**config.mk**
```make
export PLATFORM = asap7
export DESIGN_NAME = sdf_delay_buffer
export DESIGN_NICKNAME = d
export VERILOG_FILES = /design/src/rtl/fft_pkg.sv /design/src/rtl/sdf_delay_buffer_ram.sv /design/src/rtl/sdf_delay_buffer.sv
export SDC_FILE = /design/constraint.sdc
export NUM_CORES = 1
export LEC_CHECK = 0
export BUFFER_PORTS_ARGS = -buffer_cell BUFx2_ASAP7_75t_R
export CAP_MARGIN = 25
export CORE_UTILIZATION = 60
export CORNER = TC
export DETAILED_ROUTE_END_ITERATION = 7
export HOLD_SLACK_MARGIN = 15.0
export PLACE_DENSITY = 0.81
export SLEW_MARGIN = 20
export SYNTH_ARGS = -nofsm -noshare
export SYNTH_HDL_FRONTEND = slang
export SYNTH_SLANG_ARGS = --single-unit
```
**constraint.sdc**
```tcl
# times in ps, capacitances in fF
create_clock -name clk -period 390 [get_ports clk]
set_input_delay 19.5 -clock clk [delete_from_list [all_inputs] [get_ports clk]]
set_output_delay 19.5 -clock clk [all_outputs]
set_load 2 [all_outputs]
```
**src/rtl/fft_pkg.sv**
```systemverilog
// Shared FFT definitions: fill-mode constants, complex sample layout and a
// constant-evaluable clog2 used to size pointers and counters.
package fft_pkg;

    localparam int FILL_SUPPRESS = 0;
    localparam int FILL_ZERO     = 1;

    // Default-width complex sample; real part occupies the MSBs.
    localparam int CPLX_W = 16;
    typedef struct packed {
        logic signed [CPLX_W-1:0] re;
        logic signed [CPLX_W-1:0] im;
    } cplx_t;

    function automatic int clog2(input int value);
        int r;
        r = 0;
        for (int i = 0; i < 31; i++) begin
            if ((1 << i) < value) r = i + 1;
        end
        return r;
    endfunction

endpackage

```
**src/rtl/sdf_delay_buffer_ram.sv**
```systemverilog
// Simple-dual-port RAM with a shared address, read-first behaviour and a
// registered read port; no reset so it maps onto block or distributed RAM.
module sdp_ram_rf #(
    parameter int ADDR_W = 5,
    parameter int DATA_W = 32
) (
    input  logic              clk,
    input  logic              we,
    input  logic [ADDR_W-1:0] addr,
    input  logic [DATA_W-1:0] wdata,
    output logic [DATA_W-1:0] rdata
);

    logic [DATA_W-1:0] mem [0:(1<<ADDR_W)-1];

    always_ff @(posedge clk) begin
        if (we) begin
            rdata     <= mem[addr];
            mem[addr] <= wdata;
        end
    end

endmodule

```
**src/rtl/sdf_delay_buffer.sv**
```systemverilog
// Valid-qualified complex delay line for SDF FFT feedback paths: a circular
// buffer in one RAM that only advances on accepted samples.
module sdf_delay_buffer
    import fft_pkg::*;
#(
    parameter int DEPTH     = 32,
    parameter int WIDTH     = 16,
    parameter int FILL_MODE = 0
) (
    input  logic                    clk,
    input  logic                    rst_n,
    input  logic                    clr,
    input  logic                    in_valid,
    input  logic signed [WIDTH-1:0] in_re,
    input  logic signed [WIDTH-1:0] in_im,
    output logic                    out_valid,
    output logic signed [WIDTH-1:0] out_re,
    output logic signed [WIDTH-1:0] out_im
);

    localparam int ADDR_W = (clog2(DEPTH) < 1) ? 1 : clog2(DEPTH);
    localparam int CNT_W  = clog2(DEPTH + 1);

    if (DEPTH < 1 || WIDTH < 1) begin : g_bad_param
        $fatal(1, "sdf_delay_buffer: DEPTH and WIDTH must both be at least 1");
    end

    typedef struct packed {
        logic signed [WIDTH-1:0] re;
        logic signed [WIDTH-1:0] im;
    } sample_t;

    logic [ADDR_W-1:0]       wr_ptr_q, wr_ptr_d;
    logic [CNT_W-1:0]        fill_cnt_q, fill_cnt_d;
    logic                    vld_p0_q, vld_p0_d;
    logic                    zero_p0_q, zero_p0_d;
    logic                    out_valid_q, out_valid_d;
    logic signed [WIDTH-1:0] out_re_q, out_re_d;
    logic signed [WIDTH-1:0] out_im_q, out_im_d;

    logic    accept;
    logic    filled;
    sample_t wr_s;
    sample_t rd_s;

    assign accept = in_valid & ~clr;
    assign filled = (fill_cnt_q == CNT_W'(DEPTH));
    assign wr_s   = '{re: in_re, im: in_im};

    sdp_ram_rf #(
        .ADDR_W(ADDR_W),
        .DATA_W(2 * WIDTH)
    ) u_ram (
        .clk  (clk),
        .we   (accept),
        .addr (wr_ptr_q),
        .wdata(wr_s),
        .rdata(rd_s)
    );

    always_comb begin
        wr_ptr_d    = wr_ptr_q;
        fill_cnt_d  = fill_cnt_q;
        vld_p0_d    = 1'b0;
        zero_p0_d   = zero_p0_q;
        out_valid_d = 1'b0;
        out_re_d    = out_re_q;
        out_im_d    = out_im_q;

        if (clr) begin
            wr_ptr_d   = '0;
            fill_cnt_d = '0;
            zero_p0_d  = 1'b0;
            out_re_d   = '0;
            out_im_d   = '0;
        end else begin
            // Stage p0: RAM read issued on the accept edge
            if (in_valid) begin
                wr_ptr_d  = (wr_ptr_q == ADDR_W'(DEPTH - 1)) ? '0 : wr_ptr_q + ADDR_W'(1);
                vld_p0_d  = (FILL_MODE == FILL_ZERO) || filled;
                zero_p0_d = ~filled;
                if (!filled) fill_cnt_d = fill_cnt_q + CNT_W'(1);
            end
            // Stage p1: output registers load from the RAM read port
            out_valid_d = vld_p0_q;
            if (vld_p0_q) begin
                out_re_d = zero_p0_q ? '0 : rd_s.re;
                out_im_d = zero_p0_q ? '0 : rd_s.im;
            end
        end
    end

    always_ff @(posedge clk or negedge rst_n) begin
        if (!rst_n) begin
            wr_ptr_q    <= '0;
            fill_cnt_q  <= '0;
            vld_p0_q    <= 1'b0;
            zero_p0_q   <= 1'b0;
            out_valid_q <= 1'b0;
            out_re_q    <= '0;
            out_im_q    <= '0;
        end else begin
            wr_ptr_q    <= wr_ptr_d;
            fill_cnt_q  <= fill_cnt_d;
            vld_p0_q    <= vld_p0_d;
            zero_p0_q   <= zero_p0_d;
            out_valid_q <= out_valid_d;
            out_re_q    <= out_re_d;
            out_im_q    <= out_im_d;
        end
    end

    assign out_valid = out_valid_q;
    assign out_re    = out_re_q;
    assign out_im    = out_im_q;

endmodule

```
**asap7_excerpts/config.mk**
```make
# From asap7/config.mk (excerpt)
# A value set with ?= is a default, which the design's own settings replace.
export DONT_USE_CELLS          = *x1p*_ASAP7* *xp*_ASAP7*
export DONT_USE_CELLS          += SDF* ICG*
export MIN_ROUTING_LAYER       ?= M2
export MIN_CLK_ROUTING_LAYER   ?= M4
export MAX_ROUTING_LAYER       ?= M7
```
**asap7_excerpts/tech.lef**
```lef
# From asap7/lef/asap7_tech_1x_201209.lef (excerpt)
LAYER M2
  TYPE ROUTING ;
  DIRECTION HORIZONTAL ;
  WIDTH 0.018 ;
  PITCH 0.045 0.036 ;
END M2
LAYER M3
  TYPE ROUTING ;
  DIRECTION VERTICAL ;
  PITCH 0.036 ;
  WIDTH 0.018 ;
END M3
LAYER M4
  TYPE ROUTING ;
  DIRECTION HORIZONTAL ;
  PITCH 0.048 ;
  WIDTH 0.024 ;
END M4
LAYER M5
  TYPE ROUTING ;
  DIRECTION VERTICAL ;
  PITCH 0.048 ;
  WIDTH 0.024 ;
END M5
LAYER M6
  TYPE ROUTING ;
  DIRECTION HORIZONTAL ;
  PITCH 0.064 ;
  WIDTH 0.032 ;
END M6
LAYER M7
  TYPE ROUTING ;
  DIRECTION VERTICAL ;
  PITCH 0.064 ;
  WIDTH 0.032 ;
  TYPE ROUTING ;
  DIRECTION VERTICAL ;
END M7
# From asap7/lef/asap7sc7p5t_28_R_1x_220121a.lef (excerpt)
SITE asap7sc7p5t
  CLASS CORE ;
  SIZE 0.054 BY 0.270 ;
END asap7sc7p5t
```
**asap7_excerpts/setRC.tcl**
```tcl
# From asap7/setRC.tcl (excerpt)
# kohm/um and fF/um, for estimates until the routed wires are extracted.
set_layer_rc -layer M2 -resistance 4.62311E-02 -capacitance 1.84542E-01
set_layer_rc -layer M3 -resistance 3.63251E-02 -capacitance 1.53955E-01
set_layer_rc -layer M4 -resistance 2.03083E-02 -capacitance 1.89434E-01
set_layer_rc -layer M5 -resistance 1.93005E-02 -capacitance 1.71593E-01
set_layer_rc -layer M6 -resistance 1.18619E-02 -capacitance 1.76146E-01
set_layer_rc -layer M7 -resistance 1.25311E-02 -capacitance 1.47030E-01
set_wire_rc -signal -resistance 3.23151E-02 -capacitance 1.73323E-01
set_wire_rc -clock -resistance 5.13971E-02 -capacitance 1.44549E-01
```
**asap7_excerpts/cells.lib**
```liberty
/* Parts of the Liberty data used for synthesis and timing (excerpt, values as in the source).
   Cells: for some kinds of gate, the type with the most total area after synthesis of run 1. It
   also covers part of the worst setup path after layout of run 1. Some of that path's arcs have
   their delay table, in full. Further tables are examples, with their first few index points only.
   All files have the units and conditions of the first. Other cells, attributes and tables are
   omitted. */
/* asap7/lib/NLDM/asap7sc7p5t_AO_RVT_TT_nldm_211120.lib.gz */
library (asap7sc7p5t_AO_RVT_TT_nldm_211120) {
  delay_model : table_lookup;
  capacitive_load_unit (1,ff);
  leakage_power_unit : "1pW";
  time_unit : "1ps";
  voltage_unit : "1V";
  nom_temperature : 25;
  nom_voltage : 0.7;
  operating_conditions (PVT_0P7V_25C) {
    process : 1;
    temperature : 25;
    voltage : 0.7;
  }
  power_lut_template (power_template_7x7_x1) {
    variable_1 : input_transition_time;
    variable_2 : total_output_net_capacitance;
  }
  cell (AO21x1_ASAP7_75t_R) {
    area : 0.08748;
    leakage_power () {
      value : 121.333;
    }
    pin (Y) {
      direction : output;
      function : "(A1 * A2) + (B)";
      internal_power () {
        related_pin : "B";
        when : "(!A1 * !A2)";
        rise_power (power_template_7x7_x1) {
          index_1 ("5, 10");
          index_2 ("0.72, 1.44, 2.88");
          values ( \
            "0.101072, 0.105126, 0.108445", \
            "0.096912, 0.100737, 0.104178" \
          );
        }
      }
    }
    pin (A1) {
      direction : input;
      capacitance : 0.556025;
      rise_capacitance : 0.556025;
      fall_capacitance : 0.547479;
    }
    pin (A2) {
      direction : input;
      capacitance : 0.57002;
      rise_capacitance : 0.57002;
      fall_capacitance : 0.56961;
    }
    pin (B) {
      direction : input;
      capacitance : 0.570737;
      rise_capacitance : 0.56451;
      fall_capacitance : 0.570737;
    }
  }
}
/* asap7/lib/NLDM/asap7sc7p5t_OA_RVT_TT_nldm_211120.lib.gz */
library (asap7sc7p5t_OA_RVT_TT_nldm_211120) {
  cell (OA211x2_ASAP7_75t_R) {
    area : 0.11664;
    leakage_power () {
      value : 158.446;
    }
    pin (Y) {
      direction : output;
      function : "(A1 * B * C) + (A2 * B * C)";
    }
    pin (A1) {
      direction : input;
      capacitance : 0.488092;
      rise_capacitance : 0.483123;
      fall_capacitance : 0.488092;
    }
    pin (A2) {
      direction : input;
      capacitance : 0.516908;
      rise_capacitance : 0.516651;
      fall_capacitance : 0.516908;
    }
    pin (B) {
      direction : input;
      capacitance : 0.393812;
      rise_capacitance : 0.393812;
      fall_capacitance : 0.387549;
    }
    pin (C) {
      direction : input;
      capacitance : 0.404454;
      rise_capacitance : 0.404454;
      fall_capacitance : 0.395856;
    }
  }
}
/* asap7/lib/NLDM/asap7sc7p5t_SEQ_RVT_TT_nldm_220123.lib */
library (asap7sc7p5t_SEQ_RVT_TT_nldm_220123) {
  lu_table_template (delay_template_7x7) {
    variable_1 : input_net_transition;
    variable_2 : total_output_net_capacitance;
  }
  power_lut_template (passive_power_template_7x1) {
    variable_1 : input_transition_time;
  }
  cell (DFFASRHQNx1_ASAP7_75t_R) {
    area : 0.37908;
    pin (QN) {
      direction : output;
      function : "IQN";
      timing () {
        related_pin : "CLK";
        timing_sense : non_unate;
        timing_type : rising_edge;
        cell_rise (delay_template_7x7) {
          index_1 ("5, 10, 20, 40, 80, 160, 320");
          index_2 ("0.72, 1.44, 2.88, 5.76, 11.52, 23.04, 46.08");
          values ( \
            "51.286, 56.4726, 65.0016, 79.1087, 103.387, 149.391, 240.437", \
            "53.0107, 58.1956, 66.7304, 80.8384, 105.117, 151.12, 242.151", \
            "56.3661, 61.5683, 70.0939, 84.197, 108.496, 154.343, 245.679", \
            "61.9452, 67.1315, 75.668, 89.7751, 114.05, 160.054, 251.087", \
            "69.8395, 75.034, 83.5705, 97.6775, 121.97, 167.944, 259.157", \
            "80.5917, 85.7686, 94.3048, 108.414, 132.658, 178.637, 269.669", \
            "94.6007, 99.7828, 108.309, 122.414, 146.703, 192.672, 283.54" \
          );
        }
      }
    }
    pin (CLK) {
      direction : input;
      capacitance : 0.462899;
      rise_capacitance : 0.462899;
      fall_capacitance : 0.461096;
    }
    pin (D) {
      direction : input;
      capacitance : 0.561679;
      rise_capacitance : 0.561679;
      fall_capacitance : 0.558755;
    }
    pin (RESETN) {
      direction : input;
      capacitance : 0.73979;
      rise_capacitance : 0.73979;
      fall_capacitance : 0.737324;
    }
    pin (SETN) {
      direction : input;
      capacitance : 1.07945;
      rise_capacitance : 1.07724;
      fall_capacitance : 1.07945;
    }
    ff (IQN,IQNN) {
      clear : "!SETN";
      clocked_on : "CLK";
      next_state : "!D";
      preset : "!RESETN";
    }
  }
  cell (DFFHQNx1_ASAP7_75t_R) {
    area : 0.2916;
    leakage_power () {
      value : 229.737;
    }
    pin (QN) {
      direction : output;
      function : "IQN";
    }
    pin (CLK) {
      direction : input;
      capacitance : 0.474736;
      rise_capacitance : 0.474467;
      fall_capacitance : 0.474736;
      internal_power () {
        when : "(!D * !QN)";
        fall_power (passive_power_template_7x1) {
          index_1 ("5, 10, 20");
          values ( \
            "0.573837, 0.570405, 0.564506" \
          );
        }
      }
    }
    pin (D) {
      direction : input;
      capacitance : 0.558822;
      rise_capacitance : 0.558822;
      fall_capacitance : 0.555706;
    }
    ff (IQN,IQNN) {
      clocked_on : "CLK";
      next_state : "!D";
    }
  }
}
/* asap7/lib/NLDM/asap7sc7p5t_SIMPLE_RVT_TT_nldm_211120.lib.gz */
library (asap7sc7p5t_SIMPLE_RVT_TT_nldm_211120) {
  lu_table_template (delay_template_7x7_x1) {
    variable_1 : input_net_transition;
    variable_2 : total_output_net_capacitance;
  }
  cell (AND3x1_ASAP7_75t_R) {
    area : 0.08748;
    pin (Y) {
      direction : output;
      function : "(A * B * C)";
      timing () {
        related_pin : "B";
        timing_sense : positive_unate;
        timing_type : combinational;
        cell_rise (delay_template_7x7_x1) {
          index_1 ("5, 10, 20, 40, 80, 160, 320");
          index_2 ("0.72, 1.44, 2.88, 5.76, 11.52, 23.04, 46.08");
          values ( \
            "22.9573, 26.7061, 33.1734, 44.982, 67.8443, 113.285, 204.001", \
            "24.1001, 27.8392, 34.2918, 46.1185, 68.9829, 114.424, 205.138", \
            "26.3619, 30.0796, 36.5231, 48.3377, 71.2109, 116.645, 207.375", \
            "30.2558, 34.1009, 40.6426, 52.5282, 75.4107, 120.863, 211.598", \
            "36.0929, 39.9638, 46.6283, 58.6928, 81.8073, 127.282, 218.033", \
            "44.0733, 48.1499, 54.9234, 67.0659, 90.2441, 136.11, 226.82", \
            "55.2132, 59.7234, 66.812, 79.244, 102.313, 148.075, 239.221" \
          );
        }
      }
    }
    pin (A) {
      direction : input;
      capacitance : 0.589755;
      rise_capacitance : 0.589102;
      fall_capacitance : 0.589755;
    }
    pin (B) {
      direction : input;
      capacitance : 0.553015;
      rise_capacitance : 0.553015;
      fall_capacitance : 0.541101;
    }
    pin (C) {
      direction : input;
      capacitance : 0.55229;
      rise_capacitance : 0.55229;
      fall_capacitance : 0.539277;
    }
  }
  cell (NAND2x1_ASAP7_75t_R) {
    area : 0.08748;
    leakage_power () {
      value : 91.2355;
    }
    pin (Y) {
      direction : output;
      function : "(!A) + (!B)";
    }
    pin (A) {
      direction : input;
      capacitance : 0.990183;
      rise_capacitance : 0.990183;
      fall_capacitance : 0.953971;
    }
    pin (B) {
      direction : input;
      capacitance : 0.990331;
      rise_capacitance : 0.988843;
      fall_capacitance : 0.990331;
    }
  }
  cell (NOR2x1_ASAP7_75t_R) {
    area : 0.08748;
    leakage_power () {
      value : 82.0628;
    }
    pin (Y) {
      direction : output;
      function : "(!A * !B)";
      timing () {
        related_pin : "B";
        timing_sense : negative_unate;
        timing_type : combinational;
        cell_fall (delay_template_7x7_x1) {
          index_1 ("5, 10, 20, 40, 80, 160, 320");
          index_2 ("0.72, 1.44, 2.88, 5.76, 11.52, 23.04, 46.08");
          values ( \
            "7.43746, 9.9339, 14.7059, 24.0768, 42.7838, 80.1094, 154.764", \
            "9.06089, 11.5417, 16.4448, 25.7787, 44.5342, 81.8424, 156.466", \
            "11.6821, 14.8341, 19.867, 29.299, 48.0189, 85.2409, 159.968", \
            "15.2783, 19.5744, 26.2043, 36.3938, 55.0684, 92.5107, 166.811", \
            "20.1884, 25.9605, 35.1044, 48.7026, 69.7167, 107.044, 181.205", \
            "26.9752, 34.8514, 47.2917, 66.0905, 94.0984, 135.964, 210.14", \
            "36.3657, 47.0843, 63.6853, 89.4632, 127.108, 184.665, 268.804" \
          );
        }
      }
    }
    pin (A) {
      direction : input;
      capacitance : 1.00136;
      rise_capacitance : 0.963743;
      fall_capacitance : 1.00136;
    }
    pin (B) {
      direction : input;
      capacitance : 1.01718;
      rise_capacitance : 1.01718;
      fall_capacitance : 1.01471;
    }
  }
}
```
======== The excerpt's cells in the synthesized netlist of run 1 ========
instances and area
  cell                           count  area of all instances (um2)
  DFFHQNx1                       1056   307.930
  AO21x1                         1109   97.015
  NOR2x1                         1015   88.792
  OA211x2                        328    38.258
  NAND2x1                        377    32.980
  DFFASRHQNx1                    46     17.438
  AND3x1                         52     4.549
  types not in the excerpt (27)  1584   133.859
  total                          5567   720.821

======== Cell delays on the worst setup path of the routed design of run 1 ========
Loads are pin plus wire capacitance. Wire resistance can move a delay away from a plain table lookup.
launch
  path type ............................... register to register
  launch clock arrival .................... 111.4 ps
arcs
  cell         pins     transitions  wire delay to the input (ps)  slew at the input (ps)  fanout  load (fF)  cell delay (ps)  arrival at the output (ps)
  DFFASRHQNx1  CLK->QN  rise->rise   0.0                           17.4                    5       5.49       81.8             193.2
  BUFx6f       A->Y     rise->rise   0.3                           62.6                    40      34.97      39.5             232.9
  AND3x1       A->Y     rise->rise   11.6                          72.9                    8       7.85       66.3             310.9
  AND3x1       B->Y     rise->rise   1.7                           78.1                    2       1.94       41.9             354.5
  BUFx6f       A->Y     rise->rise   0.1                           24.6                    42      49.49      38.5             393.2
  NOR2x1       B->Y     rise->fall   26.7                          116.5                   1       0.67       22.8             442.7
  AO21x1       B->Y     fall->fall   0.0                           25.0                    1       0.60       25.2             467.9
  BUFx2        A->Y     fall->fall   0.0                           11.5                    1       0.66       19.0             487.0
at the end point
  arrival time ............................ 487.0 ps
  data required time ...................... 489.7 ps
  slack ................................... 2.7 ps

==> key figures, run 1 <==
Detailed routing
  – Wire length on M4: 2480 um
  – Routed Antenna Nets: 0
  – Detailed Route WL: 16500 um
  – M3 wire length: 7940 um
  – Via count: 48646
  – DRT iter0 DRCs: 1652
  – # DRC: 0
  – Wirelength per Cell: 2.79 um
  – DRT M2 WL: 5800 um
  – Vias per cell: 8.22
  – Drt pass-1 iters: 6

Cells and area
  – Util after Layout: 62.8%
  – Synth-to-Final Area Change: 4.19%
  – Layout cell share with drive strength beyond 1: 21.0%
  – Fin nets: 5590
  – Fin area: 751 um2
  – ANT cells: 0

Clock network
  – Clock root buffer: BUFx8
  – Clock Pin Slew Worst Setup and Hold Paths: 20 ps
  – Clock latency on the worst-skew pair: 115 ps
  – Clock buffer depth: 3
  – CTS Buf Count: 57
  – Clk sinks: 1102
  – H-tree depth: 2
  – TritonCTS clock tree: built

Die
  – Die width: 36.7 um
  – Starting density of the core: 60.3%
  – Top-Level Pins: 69
  – # rows: 128
  – Die height: 36.7 um
  – Die Area: 1340 um2
  – Core area: 1200 um2

Synth
  – Top cell type's share of synthesized area: 42.7%
  – Asr flop ratio synth: 4.17%
  – Flop and latch count out of synthesis: 1102
  – Avg Cell Area, Syn: 0.129 um2
  – Cells after synthesis: 5567
  – Commonest cells in the netlist: AO21x1, DFFHQNx1, NOR2x1
  – Seq/Total Area, Yosys: 45.1%
  – Distinct cell type count after synthesis: 34
  – Synth warnings: 1
  – Yosys top cell by area: DFFHQNx1
  – Top-count cell post-synth: AO21x1
  – Largest cells by area after synthesis: DFFHQNx1, AO21x1, NOR2x1, OA211x2, NAND2x1
  – Mapped Area: 721 um2
  – Post-synth top flop: DFFHQNx1

STA
  – Final Max Tran Viols: 0
  – Slew @ Worst Pin: 158 ps
  – Slew HR: 50.5%
  – Crit path time final: 387 ps
  – FMAX: 2.58 GHz
  – Final setup violation count: 0
  – Setup TNS Final: 0 ps
  – Fin crit share: 99.3%
  – RSZ-0062 raised after global routing: false
  – Final hold violation count: 0
  – Fin Clk Skew: 13.9 ps

Power and ir drop
  – Design Power: 7050 uW
  – P_leak: 0.718 uW
  – Peak supply drop: 4.78 mV
  – Pwr Density: 9380 nW/um2

Setup path
  – Crit start category: register
  – Crit-path max FO: 42
  – Critical Path RT: 490 ps
  – Kind of critical path: register to register
  – CP endpoint kind: register
  – WP data arrival: 487 ps

Global routing
  – First-pass GRT wire length: 24400 um
  – Total global-route track usage: 14.3%
  – Vias in the first global route: 42007
  – Global route overflow: 0
  – Largest net degree at the start of global routing: 65

Flow run
  – Max-Cap Viols: 0

Placed design
  – Post-DP HPWL: 10300 um
  – Gpl congestion: 0.585
  – Placement-stage cell area: 715 um2
  – IO Port Bufs: 68

Status
  – Status: complete, no violations

Hold path
  – Hold WC Path Type: primary input to register
-- timing repair --
action	CTS	global route
setup endpoints to repair	0	10
setup buffers	0	2
hold buffers	150	1
gates resized for setup	0	3
hold endpoints to repair	1106	1
-- placed cells by master (no fill, tap or decap), types with 45 or more instances in the layout --
| cell | Yosys | routed |
|---|---|---|
| DFFASRHQNx1 | 46 | 46 |
| OAI21x1 | 168 | 168 |
| AO32x1 | 48 | 48 |
| AND3x1 | 52 | 49 |
| NOR2x1 | 1015 | 1015 |
| BUFx6f | 29 | 67 |
| AO21x1 | 1109 | 1109 |
| INVx1 | 377 | 377 |
| DFFHQNx1 | 1056 | 1056 |
| NAND2x1 | 377 | 377 |
| TIEHIx1 | 1 | 46 |
| BUFx2 | 343 | 230 |
| BUFx3 | 122 | 105 |
| AND2x2 | 45 | 45 |
| OA211x2 | 328 | 328 |
| OR2x2 | 168 | 168 |
| BUFx16f | 0 | 52 |
| OR4x1 | 69 | 69 |
| OA21x2 | 84 | 84 |
-- metal layers --
metal	global-route usage, %	share of wire [%]
M2	35.4	35
M4	3.29	15
M7	0.0492	0.036
M3	29.1	48
M6	0	0.030
M5	2.07	1.9
-- through the flow --
stage | setup slack (ps) | hold slack, ps | instances
after global placement | 26.8 | 39.0 | 5663
after global routing | 3.40 | 18.2 | 5920
after floorplan | 77.7 | -1.66 | 5612
final | 2.71 | 19.5 | 5920
after CTS | 9.48 | 15.0 | 5917
after detailed placement | 24.7 | 39.1 | 5663
-- area by class of cell --
type | instances | area (um2)
fill | 5837 | 445
tap | 321 | 9.36
tie | 46 | 2.01
timing repair buffer | 399 | 36.6
multi-input combinational | 3566 | 336
inverter | 382 | 16.9
clock inverter | 9 | 1.36
clock buffer | 95 | 23.3
sequential | 1102 | 325
-- cell families (layout without fill, tap and decap cells) --
logic type,count (synthesis),in the layout,synth area share (%)
xor+xnor,5,5,0.111
simple gates,1748,1748,21.4
buf+inv,898,885,8.22
flops,1102,1102,45.1
other cells,1,46,0.00607
compound gates,1813,1813,25.1
-- flip-flops by register name, summed over array words and instances (netlist names) --
name / cells
fill_cnt_q: 6
out_im: 16
out_re: 16
out_valid: 1
u_ram.mem: 1024
u_ram.rdata: 32
vld_p0_q: 1
wr_ptr_q: 5
zero_p0_q: 1
-- where the power goes --
group          leakage (uW)  total [uW]  internal (uW)  switching [uW]
Sequential            0.233        3760           3590             164
Combinational         0.447         879            464             415
Clock                0.0367        2410           1250            1170
-- critical path: stages (launching register included) --
cell         delay (ps)
DFFASRHQNx1          82
BUFx6f               39
AND3x1               66
AND3x1               42
BUFx6f               39
NOR2x1               23
AO21x1               25
BUFx2                19
-- path summary, 6_finish.rpt --
check	start	to	slack [ps]	depth (start not counted)
max	wr_ptr_q[0]	u_ram.mem[20][30]	3	7
min	in_re[11]	u_ram.mem[14][27]	19	5
max reg2reg	wr_ptr_q[0]	u_ram.mem[20][30]	3	7
min reg2reg	u_ram.rdata[27]	out_re[11]	53	1
max in group asynchronous	rst_n	fill_cnt_q[5]	291	8
min in group asynchronous	rst_n	wr_ptr_q[4]	34	8
Power figures use the tool's default switching activity.
==> run 2: changes to the inputs <==
- MAX_ROUTING_LAYER: not set -> M5
==> run 2 against run 1 <==
The flow now finishes with violations (setup timing). Non-clock buffer count is 5 lower. Register-to-register slack worse by 7 ps. Count of clock-buffer cells in the layout is 7 lower. First-iteration DRC count is 17% lower. Combinational power is 0.5% higher. Hold slack better by 0.57 ps. Wire length is 0.97% lower. Critical path depth is 1 higher. Fmax is 1.8% lower. Sequential share of layout area is 0.27 points lower. Worst setup slack worse by 6.9 ps. Largest power group unchanged. Highest routed layer is now M5.
==> key figures, run 2 (synthesis results as in run 1) <==
Cells and area
  – Finished Layout Cells: 5919
  – Most frequent cells in the layout: AO21x1, DFFHQNx1, NOR2x1
  – Fin nets: 5585
  – Synth-to-Final Area Change: 4.85%
  – Largest Register: u_ram.mem
  – Largest registers: u_ram.mem x1024, u_ram.rdata x32
  – Fin area: 756 um2
  – ANT cells: 0
  – Layout cell share with drive strength beyond 1: 20.9%
  – Max reg flops: 1024
  – Util after Layout: 63.2%
  – Commonest non-fill, non-tap cell in the layout: AO21x1

Placed design
  – Gpl congestion: 0.650
  – IO Port Bufs: 68
  – Post-DP HPWL: 10100 um
  – Placement-stage cell area: 715 um2
  – Pre-CTS setup slack: 22.2 ps
  – Placed instance count: 5652

Global routing
  – First-pass GRT wire length: 24100 um
  – Largest net degree at the start of global routing: 151
  – Total global-route track usage: 18.4%
  – Global route overflow: 0
  – Vias in the first global route: 41947

Power and ir drop
  – P_leak: 0.728 uW
  – Pwr Density: 9600 nW/um2
  – Peak supply drop: 4.76 mV

Die
  – Die width: 36.7 um
  – Core area: 1200 um2
  – # rows: 128
  – Die Area: 1340 um2
  – Starting density of the core: 60.3%
  – Die height: 36.7 um
  – Top-Level Pins: 69

STA
  – Crit path time final: 394 ps
  – Final Max Tran Viols: 0
  – Slew HR: 34.0%
  – Final hold violation count: 0
  – Final Hold Slack: 20.1 ps
  – Fin Clk Skew: 15.6 ps
  – Fin crit share: 101%
  – FMAX: 2.54 GHz
  – Slew @ Worst Pin: 211 ps
  – Setup WS post-layout: -4.24 ps
  – Final setup violation count: 4
  – RSZ-0062 raised after global routing: false

Clock network
  – H-tree depth: 2
  – Clock Pin Slew Worst Setup and Hold Paths: 23 ps
  – CTS Buf Count: 57
  – Clk sinks: 1102
  – TritonCTS clock tree: built
  – Clock buffer depth: 3
  – Clock latency on the worst-skew pair: 115 ps
  – Clock root buffer: BUFx8

Detailed routing
  – DRT iter0 DRCs: 1366
  – Routed Antenna Nets: 0
  – Detailed Route WL: 16400 um
  – Drt pass-1 iters: 6
  – Via count: 48529
  – # DRC: 0
  – Vias per cell: 8.20
  – Wirelength per Cell: 2.77 um

Setup path
  – WP data arrival: 498 ps
  – Critical Path RT: 494 ps
  – Crit start category: register
  – Crit-path max FO: 19
  – Kind of critical path: register to register
  – CP endpoint kind: register

Status
  – Status: finished, violations left
  – Failing checks: setup timing

Hold path
  – Hold WC Path Type: primary input to register

Flow run
  – Max-Cap Viols: 0
[run 2: metal layers]
metal | global-route usage, % | wire length, um | up-vias
M6 | - | 0 | 0
M3 | 28.7 | 7830 | 3320
M7 | - | 0 | -
M5 | 1.54 | 236 | 0
M4 | 3.40 | 2360 | 223
M2 | 35.2 | 5960 | 26619
M1 | - | - | 18367
[run 2: path summary, 6_finish.rpt]
kind / from / end / slack, ps / depth (start not counted)
max: wr_ptr_q[2] / u_ram.mem[7][13] / -4 / 8
min: in_re[3] / u_ram.mem[5][19] / 20 / 5
max reg2reg: wr_ptr_q[2] / u_ram.mem[7][13] / -4 / 8
min reg2reg: u_ram.rdata[10] / out_im[10] / 48 / 1
max in group asynchronous: rst_n / out_re[9] / 253 / 11
min in group asynchronous: rst_n / out_valid / 32 / 9
[run 2: layout make-up]
cell class              count  area, um2
multi-input cells        3566        336
tie cells                  46       2.01
clock inverters            20       2.71
fillers                  5830        440
clock buffers              88       25.1
repair buffers            394       38.1
inverters                 382       16.9
well taps                 321       9.36
flip-flops and latches   1102        325
[run 2: timing repair]
action | 4_1_cts | 5_1_grt
endpoints found under the setup margin | 0 | 56
hold buffers | 149 | 3
setup buffers | 0 | 3
resized for setup | 0 | 4
endpoints found under the hold margin | 1116 | 18
[run 2: metrics by stage]
stage                     setup TNS, ps  total power (uW)
after CTS                             0              7240
final                             -10.3              7260
after detailed placement              0              4710
after floorplan                       0              4610
after global placement                0              4700
after global routing                  0              7380
[run 2: where the power goes]
| group | total [uW] | internal (uW) | leakage, uW | switching, uW |
|---|---|---|---|---|
| Combinational | 883 | 469 | 0.452 | 413 |
| Clock | 2620 | 1400 | 0.0421 | 1220 |
| Sequential | 3750 | 3590 | 0.233 | 162 |
| Total | 7260 | 5460 | 0.728 | 1800 |
[run 2: worst max-delay path, cell delays in order, from the launching register on]
cell,delay [ps]
DFFASRHQNx1,63
BUFx6f,30
INVx2,31
AND3x1,72
AND2x2,70
BUFx3,47
NOR2x1,15
AO21x1,23
BUFx2,19
==> run 3: changes to the inputs <==
- TNS_END_PERCENT: not set -> 5
==> run 3 against run 2 <==
The run still ends with setup timing unresolved. First-iteration DRC count rose by 6.1%. Via count hardly changed. Count of clock-buffer cells in the layout is the same. Worst setup slack worse by 3.5 ps. Sequential power barely moved.
==> key figures, run 3 (synthesis results as in run 1) <==
Status
  – Status: finished, violations left
  – Failing checks: setup timing

Setup path
  – Worst r2r path cells: 8
  – WP data arrival: 501 ps
  – Reg2reg setup slack: -8 ps
  – Critical path buffers and inverters: 4
  – Crit-path leading delay family: simple AND/OR/NAND/NOR gates
  – Critical path depth: 8
  – Critical path's slowest cell: AND3x1
  – Crit-path max FO: 19
  – CP endpoint kind: register
  – Slowest stage delay, CP: 72 ps
  – Kind of critical path: register to register
  – Cell mode on critical path: BUFx6f
  – Crit-path cells: BUFx6f > INVx2 > AND3x1 > AND2x2 > BUFx6f > NOR2x1 > AO21x1 > BUFx2
  – Critical Path RT: 493 ps
  – Crit start category: register

Clock network
  – Clock buffer depth: 3
  – Clock latency on the worst-skew pair: 115 ps
  – Clk sinks: 1102
  – TritonCTS clock tree: built
  – Clock root buffer: BUFx8
  – Clock Pin Slew Worst Setup and Hold Paths: 22 ps
  – CTS Buf Count: 57
  – H-tree depth: 2
  – # Post-CTS Setup Buffers: 0

Cells and area
  – Max reg flops: 1024
  – Fin area: 756 um2
  – Multi-input logic area: 336 um2
  – Filler cells: 5831
  – Util after Layout: 63.2%
  – Layout cell share with drive strength beyond 1: 20.9%
  – ANT cells: 0
  – Largest Register: u_ram.mem
  – Register Area: 325 um2
  – Most frequent cells in the layout: AO21x1, DFFHQNx1, NOR2x1
  – Fin nets: 5582
  – Synth-to-Final Area Change: 4.81%
  – Commonest non-fill, non-tap cell in the layout: AO21x1
  – Largest registers: u_ram.mem x1024, u_ram.rdata x32

Detailed routing
  – Routed Antenna Nets: 0
  – DRT iter0 DRCs: 1450
  – # DRC: 0
  – Via count: 48496
  – Drt pass-1 iters: 5
  – Vias per cell: 8.20
  – Detailed Route WL: 16400 um
  – Wirelength per Cell: 2.77 um

STA
  – RSZ-0062 raised after global routing: false
  – Final setup violation count: 9
  – Final Hold Slack: 19.9 ps
  – Final Max Tran Viols: 0
  – FMAX: 2.51 GHz
  – Crit path time final: 398 ps
  – Slew @ Worst Pin: 207 ps
  – Slew HR: 35.3%
  – Setup TNS Final: -21.2 ps
  – Final hold violation count: 0
  – Setup WS post-layout: -7.72 ps
  – Fin crit share: 102%
  – Fin Clk Skew: 15.1 ps

Global routing
  – Global route overflow: 0
  – Total global-route track usage: 18.4%
  – Vias in the first global route: 41947
  – Largest net degree at the start of global routing: 151
  – First-pass GRT wire length: 24100 um

Hold path
  – Hold WC Path Type: primary input to register
  – Hold depth: 5

Placed design
  – Pre-CTS setup slack: 22.2 ps
  – Post-DP HPWL: 10100 um
  – Gpl congestion: 0.650
  – IO Port Bufs: 68
  – Placement-stage cell area: 715 um2

Flow run
  – Max-Cap Viols: 0

Die
  – Die Area: 1340 um2
  – Die width: 36.7 um
  – Core area: 1200 um2
  – Starting density of the core: 60.3%
  – # rows: 128
  – Top-Level Pins: 69
  – Die height: 36.7 um

Power and ir drop
  – P_leak: 0.727 uW
  – Peak supply drop: 4.74 mV
  – Pwr Density: 9610 nW/um2
run 3: worst register-to-register path: cells and delay by family (launching register included):
| kind | cells | stage delay, ps |
|---|---|---|
| compound gates | 1 | 23 |
| buf+inv | 4 | 132 |
| flops | 1 | 63 |
| simple gates | 3 | 168 |
run 3: where the power goes:
part	switching (uW)	internal [uW]
Clock	1220	1400
Combinational	414	469
Sequential	162	3590
run 3: layout make-up:
cell class              count  area share [%]
clock inverters            20           0.359
clock buffers              88            3.33
tie cells                  46           0.266
multi-input cells        3566            44.5
repair buffers            391            5.01
inverters                 382            2.24
well taps                 321            1.24
flip-flops and latches   1102            43.1
run 3: per-layer routing:
layer | wire length [um] | track usage (%)
M7 | 0 | -
M2 | 5970 | 35.2
M3 | 7800 | 28.7
M4 | 2360 | 3.40
M6 | 0 | -
M5 | 241 | 1.54
run 3: worst paths after layout:
kind | from | to
worst min register to register | u_ram.rdata[4] | out_im[4]
max in group asynchronous | rst_n | out_re[9]
worst min-delay path | in_re[3] | u_ram.mem[5][19]
worst max register to register | wr_ptr_q[2] | u_ram.mem[4][6]
worst max-delay path | wr_ptr_q[2] | u_ram.mem[4][6]
min in group asynchronous | rst_n | out_im[13]
run 3: what timing repair did:
item	CTS	global route
gates resized for setup	0	5
hold endpoints to repair	1116	18
hold buffers	149	3
endpoints found under the setup margin	0	56
run 3: through the flow:
step	cells	power, uW
3_5_place_dp	5652	4710
6_report	5916	7260
3_3_place_gp	5652	4700
2_1_floorplan	5612	4610
4_1_cts	5909	7240
5_1_grt	5916	7380
